[src/rtl/pipe_share_arbiter.sv]
// Round-robin, credit-limited sharing of one fixed-latency 1-bit datapath among NUM_REQ requesters.
// Define PIPE_SHARE_STATS_EN to add the stat_issued/stat_stall saturating counters.
module pipe_share_arbiter #(
  parameter int NUM_REQ = 4,
  parameter int LATENCY = 9,
  parameter int MAX_OUT = 3
) (
  input  logic               tau2015_clk,
  input  logic               rst,
  input  logic [NUM_REQ-1:0] req,
  input  logic [NUM_REQ-1:0] req_a,
  input  logic [NUM_REQ-1:0] req_b,
  output logic [NUM_REQ-1:0] gnt,
  output logic               dp_valid,
  output logic               dp_a,
  output logic               dp_b,
  input  logic               dp_result,
  output logic [NUM_REQ-1:0] rsp_valid,
  output logic               rsp_data,
  input  logic               drain,
  input  logic               flush,
  output logic               halted,
  output logic               busy
`ifdef PIPE_SHARE_STATS_EN
  ,
  output logic [31:0]        stat_issued,
  output logic [31:0]        stat_stall
`endif
);

  localparam int IDX_W  = $clog2(NUM_REQ);
  localparam int CRED_W = $clog2(MAX_OUT + 1);
  localparam logic [CRED_W-1:0] CRED_MAX = CRED_W'(MAX_OUT);

  localparam logic [1:0] ST_RUN   = 2'd0;
  localparam logic [1:0] ST_DRAIN = 2'd1;
  localparam logic [1:0] ST_HALT  = 2'd2;

  logic [1:0]         state_q, state_d;
  logic [IDX_W-1:0]   ptr_q, ptr_d;
  logic [CRED_W-1:0]  cred_q [NUM_REQ];
  logic [CRED_W-1:0]  cred_d [NUM_REQ];
  logic [LATENCY:0]   tag_v_q, tag_v_d;
  logic [IDX_W-1:0]   tag_idx_q [LATENCY+1];
  logic               dp_a_q, dp_b_q;
  logic [NUM_REQ-1:0] rsp_valid_q, rsp_valid_d;
  logic               rsp_data_q, rsp_data_d;

  logic               grant_en, found;
  logic [IDX_W-1:0]   gnt_idx, cand;
  logic [NUM_REQ-1:0] elig, gnt_c;
  logic               ret_v, inc, dec;
  logic [IDX_W-1:0]   ret_idx;

  // Stage boundary: tag_v_q[0] is the issue register, tag_v_q[LATENCY] lines up with dp_result.
  assign ret_v    = tag_v_q[LATENCY];
  assign ret_idx  = tag_idx_q[LATENCY];
  assign grant_en = (state_q == ST_RUN) && !drain && !flush && !rst;

  always_comb begin
    for (int i = 0; i < NUM_REQ; i++) begin
      elig[i] = req[i] && (cred_q[i] != '0);
    end
  end

  always_comb begin
    found   = 1'b0;
    gnt_idx = ptr_q;
    cand    = ptr_q;
    gnt_c   = '0;
    for (int k = 0; k < NUM_REQ; k++) begin
      cand = IDX_W'((int'(ptr_q) + k) % NUM_REQ);
      if (!found && grant_en && elig[cand]) begin
        found   = 1'b1;
        gnt_idx = cand;
      end
    end
    if (found) gnt_c[gnt_idx] = 1'b1;
  end

  always_comb begin
    ptr_d       = ptr_q;
    tag_v_d     = {tag_v_q[LATENCY-1:0], found};
    rsp_valid_d = '0;
    rsp_data_d  = rsp_data_q;
    if (flush) begin
      ptr_d   = '0;
      tag_v_d = '0;
    end else begin
      if (found) ptr_d = IDX_W'((int'(gnt_idx) + 1) % NUM_REQ);
      if (ret_v) begin
        rsp_valid_d[ret_idx] = 1'b1;
        rsp_data_d           = dp_result;
      end
    end
  end

  // A grant and a return for the same requester in one cycle cancel out.
  always_comb begin
    inc = 1'b0;
    dec = 1'b0;
    for (int i = 0; i < NUM_REQ; i++) begin
      cred_d[i] = cred_q[i];
      inc       = ret_v && (ret_idx == IDX_W'(i));
      dec       = gnt_c[i];
      if (flush) begin
        cred_d[i] = CRED_MAX;
      end else if (inc && !dec) begin
        cred_d[i] = cred_q[i] + CRED_W'(1);
      end else if (dec && !inc) begin
        cred_d[i] = cred_q[i] - CRED_W'(1);
      end
    end
  end

  always_comb begin
    state_d = state_q;
    if (flush) begin
      state_d = drain ? ST_HALT : ST_RUN;
    end else begin
      case (state_q)
        ST_RUN:   if (drain) state_d = ST_DRAIN;
        ST_DRAIN: begin
          if (!drain)             state_d = ST_RUN;
          else if (!(|tag_v_q))   state_d = ST_HALT;
        end
        ST_HALT:  if (!drain) state_d = ST_RUN;
        default:  state_d = ST_RUN;
      endcase
    end
  end

  always_ff @(posedge tau2015_clk or posedge rst) begin
    if (rst) begin
      state_q     <= ST_RUN;
      ptr_q       <= '0;
      tag_v_q     <= '0;
      dp_a_q      <= 1'b0;
      dp_b_q      <= 1'b0;
      rsp_valid_q <= '0;
      rsp_data_q  <= 1'b0;
      for (int i = 0; i < NUM_REQ; i++) cred_q[i] <= CRED_MAX;
    end else begin
      state_q     <= state_d;
      ptr_q       <= ptr_d;
      tag_v_q     <= tag_v_d;
      rsp_valid_q <= rsp_valid_d;
      rsp_data_q  <= rsp_data_d;
      for (int i = 0; i < NUM_REQ; i++) cred_q[i] <= cred_d[i];
      if (found) begin
        dp_a_q <= req_a[gnt_idx];
        dp_b_q <= req_b[gnt_idx];
      end
    end
  end

  // Tag indices are qualified by tag_v_q, so they need no reset.
  always_ff @(posedge tau2015_clk) begin
    tag_idx_q[0] <= gnt_idx;
    for (int k = 1; k <= LATENCY; k++) tag_idx_q[k] <= tag_idx_q[k-1];
  end

  assign gnt       = gnt_c;
  assign dp_valid  = tag_v_q[0];
  assign dp_a      = dp_a_q;
  assign dp_b      = dp_b_q;
  assign rsp_valid = rsp_valid_q;
  assign rsp_data  = rsp_data_q;
  assign halted    = (state_q == ST_HALT);
  assign busy      = |tag_v_q;

`ifdef PIPE_SHARE_STATS_EN
  logic [31:0] stat_issued_q, stat_stall_q;

  function automatic logic [31:0] sat_inc(input logic [31:0] v);
    return (&v) ? v : v + 32'd1;
  endfunction

  always_ff @(posedge tau2015_clk or posedge rst) begin
    if (rst) begin
      stat_issued_q <= '0;
      stat_stall_q  <= '0;
    end else begin
      if (tag_v_q[0]) stat_issued_q <= sat_inc(stat_issued_q);
      if ((|req) && !found && (state_q == ST_RUN)) stat_stall_q <= sat_inc(stat_stall_q);
    end
  end

  assign stat_issued = stat_issued_q;
  assign stat_stall  = stat_stall_q;
`endif

endmodule

[config.mk]
export PLATFORM = ihp-sg13g2
export DESIGN_NAME = pipe_share_arbiter
export DESIGN_NICKNAME = d
export VERILOG_FILES = /design/src/rtl/pipe_share_arbiter.sv
export SDC_FILE = /design/constraint.sdc
export NUM_CORES = 1
export LEC_CHECK = 0
export BUFFER_PORTS_ARGS = -buffer_cell sg13g2_buf_1
export CELL_PAD_IN_SITES_DETAIL_PLACEMENT = 0
export CELL_PAD_IN_SITES_GLOBAL_PLACEMENT = 1
export CORE_ASPECT_RATIO = 1.1
export CORE_MARGIN = 20
export CORE_UTILIZATION = 30
export DETAILED_ROUTE_END_ITERATION = 10
export MAX_ROUTING_LAYER = Metal4
export PLACE_DENSITY_LB_ADDON = 0.3
export SETUP_SLACK_MARGIN = 0.15
export SLEW_MARGIN = 15
export SYNTH_ARGS = -nofsm -noshare
export SYNTH_HDL_FRONTEND = slang
export SYNTH_SLANG_ARGS = --single-unit
export TNS_END_PERCENT = 20
[constraint.sdc]
create_clock -name tau2015_clk -period 2 [get_ports tau2015_clk]
set_input_delay 0.2 -clock tau2015_clk [delete_from_list [all_inputs] [get_ports tau2015_clk]]
set_output_delay 0.2 -clock tau2015_clk [all_outputs]
set_load 0.01 [all_outputs]
# ---- After elaboration in Yosys (flattened, before gate mapping)
# Memory sizes are Yosys's and may differ from the RTL's.
# Cells that the tools add are included.
dict set report word_totals {
  n_memories 1
  inputBits 17
  ramBits 20
  regBits 29
  wordCells 145
  output_inout_bits 14
}
dict set report classes {
  muxes 48
  order_cmp 8
  eq_ne 8
  n_reduce_logical 56
  addsub 12
  n_bitwise 1
}
# name words width rd rd_clocked_by_memory_dff wr line
set memory_table {}
lappend memory_table {tag_idx_q 10 2 10 0 10 44} ;# logic [IDX_W-1:0] tag_idx_q [LATENCY+1];
# cell n
set ops {}
lappend ops {{2-bit two-way mux} 23}
lappend ops {{1-bit logical AND} 28}
lappend ops {{2-bit by 3-bit < comparator with 1-bit output (second input constant)} 6}
lappend ops {{1-bit logical NOT} 14}
lappend ops {{2-bit by 1-bit adder with 2-bit output (second input constant)} 6}
lappend ops {{1-bit binary-select mux with 2-bit select} 6}
lappend ops {{1-bit two-way mux} 12}
lappend ops {{4-bit two-way mux} 3}
lappend ops {{3-bit nonzero test} 4}
lappend ops {{10-bit two-way mux} 1}
lappend ops {{2-bit nonzero test} 5}
lappend ops {{10-bit OR reduction} 1}
lappend ops {{2-bit by 1-bit subtractor with 2-bit output (second input constant)} 4}
lappend ops {{2-bit == test (second input constant)} 3}
lappend ops {{3-bit != test (second input constant)} 2}
lappend ops {{2-bit case mux with 3 select lines} 1}
lappend ops {{2-bit adder (second input constant)} 2}
lappend ops {{1-bit demux with 2-bit select} 2}
lappend ops {{2-bit by 1-bit == test with 1-bit output (second input constant)} 2}
lappend ops {{2-bit by 1-bit greater-or-equal comparator with 1-bit output (second input constant)} 2}
lappend ops {{2-bit logical NOT} 2}
lappend ops {{4-bit != test (second input constant)} 1}
lappend ops {{3-bit AND reduction} 1}
lappend ops {{2-bit AND reduction} 1}
lappend ops {{1-bit inverter} 1}

# ---- Logic depth before layout (Yosys ltp)
# Gate-level depths: netlist of the first run.
dict set report depth {
  ltp_word 27
  mapped_depth 11
  mapped_depth_nobuf 10
}

# ---- Worst setup path after synthesis of the first run
# Ideal clock, no wire load.
dict set report synth_timing {
  kind {input port to flip-flop}
  startpoint {in flush}
  endpoint {reg cred_q[3] (netlist name)}
  cell_stages 8
  arrival_time_ps 1480
  n_path_buf 0
  setup_time_ps 118
  path_slack_ps 402
  required_time_ps 1882
  cell_sequence {or2_1 -> nor4_2 -> o21ai_1 -> nor3_2 -> xor2_1 -> nor2b_2 -> mux2_1 -> mux2_1}
}
dict set report synth_via {
  elab_chain_cells 26
  word_cells_on_any_way 32
  cone_classes {order compare (2); mux (12); reduce/logical (18)}
}
# element line
set synth_lines {}
lappend synth_lines {{start, declared} 21} ;# input logic flush,
lappend synth_lines {{1-bit logical NOT (*)} 58} ;# assign grant_en = (state_q == ST_RUN) && !drain && !flush && !rst;
lappend synth_lines {{1-bit logical AND (*) (2 in series)} 58}
lappend synth_lines {{1-bit logical AND} 73} ;# if (!found && grant_en && elig[cand]) begin
lappend synth_lines {{1-bit two-way mux} 73}
lappend synth_lines {{1-bit logical NOT} 73}
lappend synth_lines {{1-bit logical AND (2 in series)} 73}
lappend synth_lines {{1-bit two-way mux} 73}
lappend synth_lines {{1-bit logical NOT} 73}
lappend synth_lines {{(+7 left out)} n/a}
lappend synth_lines {{net gnt_idx[1]} 50} ;# logic [IDX_W-1:0] gnt_idx, cand;
lappend synth_lines {{(+2 left out)} n/a}
lappend synth_lines {{1-bit two-way mux (implied by the code)} 78} ;# if (found) gnt_c[gnt_idx] = 1'b1;
lappend synth_lines {{1-bit demux with 2-bit select (*)} 78}
lappend synth_lines {{4-bit two-way mux (*)} 78}
lappend synth_lines {{net gnt[2]} 13} ;# output logic [NUM_REQ-1:0] gnt,
lappend synth_lines {{1-bit logical NOT} 108} ;# end else if (inc && !dec) begin
lappend synth_lines {{1-bit logical AND} 108}
lappend synth_lines {{2-bit two-way mux} 108}
lappend synth_lines {{2-bit two-way mux} 106} ;# if (flush) begin
lappend synth_lines {{end, declared} 41} ;# logic [CRED_W-1:0] cred_q [NUM_REQ];
# Mark *: on every way through the listed nets, which the timed path passes. The rest lies on a longest branch.
# A chain may end at the register's enable or synchronous reset.

# ---- Final worst setup path of the first run
dict set report layout_timing {
  startpoint {reg state_q[1]}
  endpoint {out gnt[0]}
}
dict set report layout_via {
  elab_chain_cells 23
  word_cells_on_any_way 27
  cone_classes {order compare (2); mux (10); reduce/logical (15)}
}
# element line
set layout_lines {}
lappend layout_lines {{start, declared} 39} ;# logic [1:0] state_q, state_d;
lappend layout_lines {{start signal, assigned} 144} ;# state_q <= state_d;
lappend layout_lines {{2-bit logical NOT (*)} 58}
lappend layout_lines {{1-bit logical AND (*) (3 in series)} 58}
lappend layout_lines {{1-bit logical AND} 73}
lappend layout_lines {{1-bit two-way mux} 73}
lappend layout_lines {{1-bit logical NOT} 73}
lappend layout_lines {{1-bit logical AND (2 in series)} 73}
lappend layout_lines {{1-bit two-way mux} 73}
lappend layout_lines {{1-bit logical NOT} 73}
lappend layout_lines {{(+4 left out)} n/a}
lappend layout_lines {{1-bit logical AND (2 in series)} 73}
lappend layout_lines {{2-bit two-way mux (*)} 73}
lappend layout_lines {{net gnt_idx[1]} 50}
lappend layout_lines {{2-bit by 3-bit < comparator with 1-bit output (implied by the code) or 2-bit by 1-bit greater-or-equal comparator with 1-bit output (tied branches)} 78}
lappend layout_lines {{1-bit logical AND (implied by the code)} 78}
lappend layout_lines {{1-bit two-way mux (implied by the code)} 78}
lappend layout_lines {{1-bit demux with 2-bit select (*)} 78}
lappend layout_lines {{4-bit two-way mux (*)} 78}
lappend layout_lines {{end, declared} 13}
# Marked as above.

==> results.cfg, run 1 <==
[outcome]
status = completed

[global_routing]
grt.busiest_layer = Metal2
grtUsagemetal2_pct = 9.577
metal4_usage_pct = 0
grt_pass1_vias = 1960
metal3_usage_pct = 6.790
grt_pass1_wl_um = 11690
grt_max_degree = 9
grt.total_usage_pct = 5.571
overflow = 0
antenna_found_initial = 0

[synth]
synth_area_per_cell_um2 = 18.24
netlist_area_mm2 = 0.004306
ys_seq_elements = 49
syn_inst = 236
synth_warnings = 1
synth.distinct_cells = 33
yosysSeqAreaShare_pct = 55.76

[run]
max-cap-violations = 0

[floorplan]
start_util_pct = 31.29
fp.dieH_um = 165.6
num_io_pins = 31
placementRows = 32
core_mm2 = 0.01376
dieArea_mm2 = 0.02555
die_w_um = 154.2
taps = 0

[timing]
worst_pin_slew_ns = 0.2313
fmax_mhz = 573.6
fin_tns_setup_ns = 0
min_period_ns = 1.743
slew_headroom_pct = 90.77
slew_viol_final = 0
rsz0062_at_grt = no
finalSetupViolations = 0
drv_fanout = 0
fin_skew_ns = 0.008349
finalHoldViolCount = 0
fin_crit_sh_pct = 87.16

[cells_and_area]
final_cell_mix = buf_1, dfrbpq_1, nor2_1
nets = 332
multi_input_area_mm2 = 0.001823
area_delta_synth_final_pct = 15.59
fillers = 897
seq_area_mm2 = 0.002402
final_common_cell = buf_1
layout-drive-gt1-share_pct = 7.187
antenna-diode-count = 0

[power_and_ir_drop]
switching_share_pct = 15.72
p_total_mw = 1.905
power.density_mw_per_mm2 = 382.7
p_clk_share_pct = 20.4
leakage_nw = 563.9
p_comb_share_pct = 6.9
p_sw_mw = 0.2994
pwr-share-seq_pct = 72.7
ir_worst_vdd_uv = 3709
internal_power_mw = 1.605

[setup_path]
max_stage_delay_ns = 0.21
start_kind = flop
r2r_start = state_q[1]$_DFFE_PP0P_
cp_slowest_cell = dfrbpq_1
arrival_ns = 1.54
required_ns = 1.80
crit_cells = 10
regToRegSetupSlack_ns = 0.31
path_cells = or2_1 -> nor4_2 -> buf_2 -> o21ai_1 -> nor3_2 -> xor2_1 -> buf_2 -> buf_1 -> nor2_2 -> buf_1
endpoint_kind = primary output
reg2reg_depth = 11
worstSetupStartpoint = state_q[1]$_DFFE_PP0P_
r2r-end = cred_q[3]$_DFFE_PP1P_
worst_path_dominant_cell_family = simple AND/OR/NAND/NOR gates
crit_fanout = 5
critPathKind = reg -> out
critPathCapture = gnt[0]
path_buf_inv = 4

[place]
port_buffers = 30
gp_congestion = 0.6225
hpwlAfterDp_um = 5765

[drt]
num_vias = 1818
vias_per_cell = 5.681
drt_iter0_markers = 41
wl_per_cell_um = 22.67
firstDrtPassIters = 4
drc = 0
drt_wl_total_um = 7255
drtAntennaViolNets = 0

[cts]
clockBufferDepth = 2
clock-sinks = 49
path_clk_slew_ns = 0.05
worstSkewPairLatency_ns = 0.23
cts_root_buf = buf_4
cts_tree = built
htree_levels = 3
cts_hold_buf = 0
cts_made_buffers = 9

[hold_path]
hp-class = in -> reg
==> cell type report <==
class	count	share of cell area [%]
clock buffer	9	2.625
clock inverter	7	0.7656
inverter	6	0.6562
multi-input combinational	174	36.64
sequential	49	48.27
tie	20	2.917
timing repair buffer	55	8.130
==> synth_stat cells <==
master	n	area [µm²]
a22oi_1	9	97.64
buf_1	5	36.29
or2_1	5	45.36
a21o_1	4	50.80
nor2_2	1	10.89
mux2_1	16	290.3
o21ai_1	12	108.9
a21oi_1	3	27.22
nor2_1	21	152.4
nand2b_1	9	81.65
xnor2_1	4	58.06
nor4_2	1	21.77
a221oi_1	4	58.06
nor2b_1	20	181.4
nand3_1	6	54.43
and3_1	2	25.40
dfrbpq_1	49	2400
and4_1	2	29.03
or4_1	1	14.52
nand2_1	20	145.2
nand4_1	4	43.55
or3_1	2	25.40
inv_1	6	32.66
nor4_1	3	32.66
xor2_1	2	29.03
nand3b_1	1	12.70
buf_4	1	14.52
tiehi	1	7.258
nor2b_2	1	12.70
and2_1	12	108.9
nor3_1	4	36.29
nand2_2	4	43.55
nor3_2	1	16.33
==> how the worst min path moves through the flow <==
stage / from / endpoint / slack, ns / cells past startpoint
after floorplan: tag_idx_q[0][0]$_DFF_P_ / tag_idx_q[1][0]$_DFF_P_ / 0.18 / 0
after global placement: tag_idx_q[6][0]$_DFF_P_ / tag_idx_q[7][0]$_DFF_P_ / 0.18 / 0
after detailed placement: tag_idx_q[6][1]$_DFF_P_ / tag_idx_q[7][1]$_DFF_P_ / 0.18 / 0
after CTS: dp_result / rsp_data$_DFFE_PP0P_ / 0.15 / 2
after global routing: dp_result / rsp_data$_DFFE_PP0P_ / 0.13 / 2
final: dp_result / rsp_data$_DFFE_PP0P_ / 0.16 / 2
==> state kept, by name (all words and copies together), names as in the netlist <==
register,flops
tag_idx_q,20
rsp_valid,4
rsp_data,1
cred_q,8
state_q,2
dp_b,1
tag_v_q,10
dp_a,1
ptr_q,2
==> through the flow <==
stage | instance area, µm² | instances | util [%] | hold WS, ns | setup WS [ns]
global placement | 4741 | 297 | 34.45 | 0.1849 | 0.2440
detailed placement | 4741 | 297 | 34.45 | 0.1842 | 0.1529
CTS | 4932 | 316 | 35.84 | 0.1546 | 0.1718
finish | 4977 | 320 | 36.17 | 0.1632 | 0.2567
floorplan | 4443 | 255 | - | 0.1836 | 0.4017
global route | 4977 | 320 | 36.17 | 0.1333 | 0.1114
==> routing by layer <==
layer   part of all wire [%]  routed length [µm]  vias to the layer above
Metal3                    47                3378                       19
Metal4                   1.1                  78                        0
Metal5                     0                   0                        -
Metal2                    52                3798                      801
Metal1                     -                   -                      998
==> kinds of logic after synthesis <==
family	after synthesis	share of synthesized area, %
DFF	49	55.76
other	1	0.1686
buffers and inverters	12	1.939
AOI/OAI and AO/OA	32	7.957
and+or+nand+nor	120	25.41
xor gates and xnor gates	6	2.023
muxes	16	6.743
==> worst reg2reg max path: cells and delay by family (launching register included) <==
| family | cells | stage delay, ns |
|---|---|---|
| DFF | 1 | 0.21 |
| and+or+nand+nor | 4 | 0.52 |
| muxes | 2 | 0.30 |
| xor gates and xnor gates | 1 | 0.13 |
| AOI/OAI and AO/OA | 1 | 0.08 |
| buffers and inverters | 3 | 0.34 |
==> power groups by stage <==
stage | Clock [mW] | Combinational [mW] | Sequential [mW]
after floorplan | 0 | 0.0839 | 1.40
after global placement | 0 | 0.129 | 1.40
after detailed placement | 0 | 0.128 | 1.40
after CTS | 0.406 | 0.130 | 1.38
after global routing | 0.441 | 0.148 | 1.39
final | 0.389 | 0.131 | 1.38
==> repair_timing <==
action / CTS / global route
endpoints found under the setup margin: 2 / 7
gates resized for setup: 0 / 4
pin swaps: 0 / 3
setup buffers: 3 / 4
(Power assumes the default switching activity.)
==> run 2: changes to the inputs <==
==> constraint.sdc (replaced) <==
create_clock -name tau2015_clk -period 2 [get_ports tau2015_clk]
set_input_delay 0.2 -clock tau2015_clk [delete_from_list [all_inputs] [get_ports tau2015_clk]]
set_output_delay 0.2 -clock tau2015_clk [all_outputs]
set_load 0.1 [all_outputs]
==> results.cfg, run 2 (same netlist as run 1, synthesis figures left out) <==
[outcome]
status = completed

[setup_path]
path_cells = or2_1 -> nor4_2 -> o21ai_1 -> nor3_2 -> xor2_1 -> buf_2 -> nor2b_2 -> buf_8
max_stage_delay_ns = 0.21
path_buf_inv = 2
critPathKind = reg -> out
crit_fanout = 4
worst_path_dominant_cell_family = simple AND/OR/NAND/NOR gates
cp_slowest_cell = nor4_2
arrival_ns = 1.59
required_ns = 1.80
endpoint_kind = primary output
start_kind = flop

[cts]
htree_levels = 3
worstSkewPairLatency_ns = 0.23
cts_root_buf = buf_4
clock-sinks = 49
cts_hold_buf = 0
path_clk_slew_ns = 0.05
cts_made_buffers = 9
cts_tree = built
clockBufferDepth = 2

[floorplan]
dieArea_mm2 = 0.02555
fp.dieH_um = 165.6
num_io_pins = 31
placementRows = 32
taps = 0
die_w_um = 154.2
core_mm2 = 0.01376
start_util_pct = 31.29

[drt]
wl_per_cell_um = 23.11
drt_wl_total_um = 7557
drtAntennaViolNets = 0
drc = 0
vias_per_cell = 5.554
drt_iter0_markers = 73
num_vias = 1816
firstDrtPassIters = 4

[place]
dp_cells = 296
place_ws_ns = 0.1675
placed_area_mm2 = 0.004801
gp_congestion = 0.6263
port_buffers = 30
hpwlAfterDp_um = 5912

[cells_and_area]
fin_util_pct = 37.00
fillers = 903
final_common_cell = buf_1
layout-drive-gt1-share_pct = 8.257
top_register = tag_idx_q
layoutNonFillerInstCount = 327
area_delta_synth_final_pct = 18.25
antenna-diode-count = 0
nets = 339
seq_area_mm2 = 0.002400
final_cell_mix = buf_1, dfrbpq_1, nor2_1
multi_input_area_mm2 = 0.001820
largestRegisters = tag_idx_q x20, tag_v_q x10, cred_q x8
largest_reg_flops = 20
stdcell_area_mm2 = 0.005091

[power_and_ir_drop]
power.density_mw_per_mm2 = 385.0
p_total_mw = 1.960
ir_worst_vdd_uv = 2688
leakage_nw = 558.7

[timing]
worst_pin_slew_ns = 0.4235
slew_viol_final = 0
slew_headroom_pct = 83.11
finalHoldViolCount = 0
whs_ns = 0.1586
setup_ws_ns = 0.2145
rsz0062_at_grt = yes
fin_crit_sh_pct = 89.27
fin_tns_setup_ns = 0
min_period_ns = 1.785
fin_skew_ns = 0.004712
drv_fanout = 0
finalSetupViolations = 0
fmax_mhz = 560.1

[global_routing]
grt_pass1_vias = 1989
overflow = 0
antenna_found_initial = 0
grt_max_degree = 9
grt.total_usage_pct = 5.859
grt_pass1_wl_um = 12370

[run]
max-cap-violations = 0

[hold_path]
hp-class = in -> reg
run 2: changes by cell type in the layout (fill, tap and decap cells not counted):
cell      change
buf_8         +4
nand2_1       +1
buf_1         +1
buf_2         +2
dfrbpq_1      +1
dfrbpq_2      -1
nand2_2       -1
run 2: path summary, 6_finish.rpt:
| kind | start | cells past startpoint | end | slack [ns] |
|---|---|---|---|---|
| worst max register to register | state_q[1]$_DFFE_PP0P_ | 10 | cred_q[3]$_DFFE_PP1P_ | 0.28 |
| worst min-delay path | dp_result | 2 | rsp_data$_DFFE_PP0P_ | 0.16 |
| min in group asynchronous | rst | 2 | tag_v_q[0]$_DFF_PP0_ | 0.27 |
| worst min register to register | tag_idx_q[0][0]$_DFF_P_ | 0 | tag_idx_q[1][0]$_DFF_P_ | 0.20 |
| max in group asynchronous | rst | 4 | rsp_valid[0]$_DFF_PP0_ | 1.21 |
| worst max-delay path | state_q[1]$_DFFE_PP0P_ | 8 | gnt[2] | 0.21 |
run 2: layout make-up:
type / instances / area share (%)
inverters: 6 / 0.6415
repair buffers: 62 / 10.30
flip-flops and latches: 49 / 47.15
multi-input cells: 174 / 35.74
clock inverters: 7 / 0.7484
clock buffers: 9 / 2.566
tie cells: 20 / 2.851
run 2: what timing repair did:
| action | in CTS | in global routing |
|---|---|---|
| pin swaps | 0 | 5 |
| setup buffers | 1 | 14 |
| gates resized for setup | 1 | 3 |
| gates cloned | 0 | 0 |
| endpoints found under the setup margin | 2 | 5 |
run 2: layer usage:
metal / share of wire (%) / vias to the layer above / track usage (%) / routed length, µm
Metal5: 0 / - / - / 0
Metal4: 0.19 / 0 / 0 / 14
Metal3: 45 / 8 / 6.926 / 3435
Metal2: 54 / 799 / 10.35 / 4107
Metal1: - / 1009 / - / -
run 2: power by group:
part	internal, mW	switching, mW
clock network	0.176	0.214
logic	0.0591	0.127
registers	1.37	0.0126
total	1.61	0.353
run 2: worst reg2reg max path: cells and delay by family (launching register included):
family          cells  stage delay [ns]
compound gates      1             0.12
simple gates        4             0.63
xor+xnor            1             0.15
mux                 2             0.30
flops               1             0.20
buf+inv             2             0.21
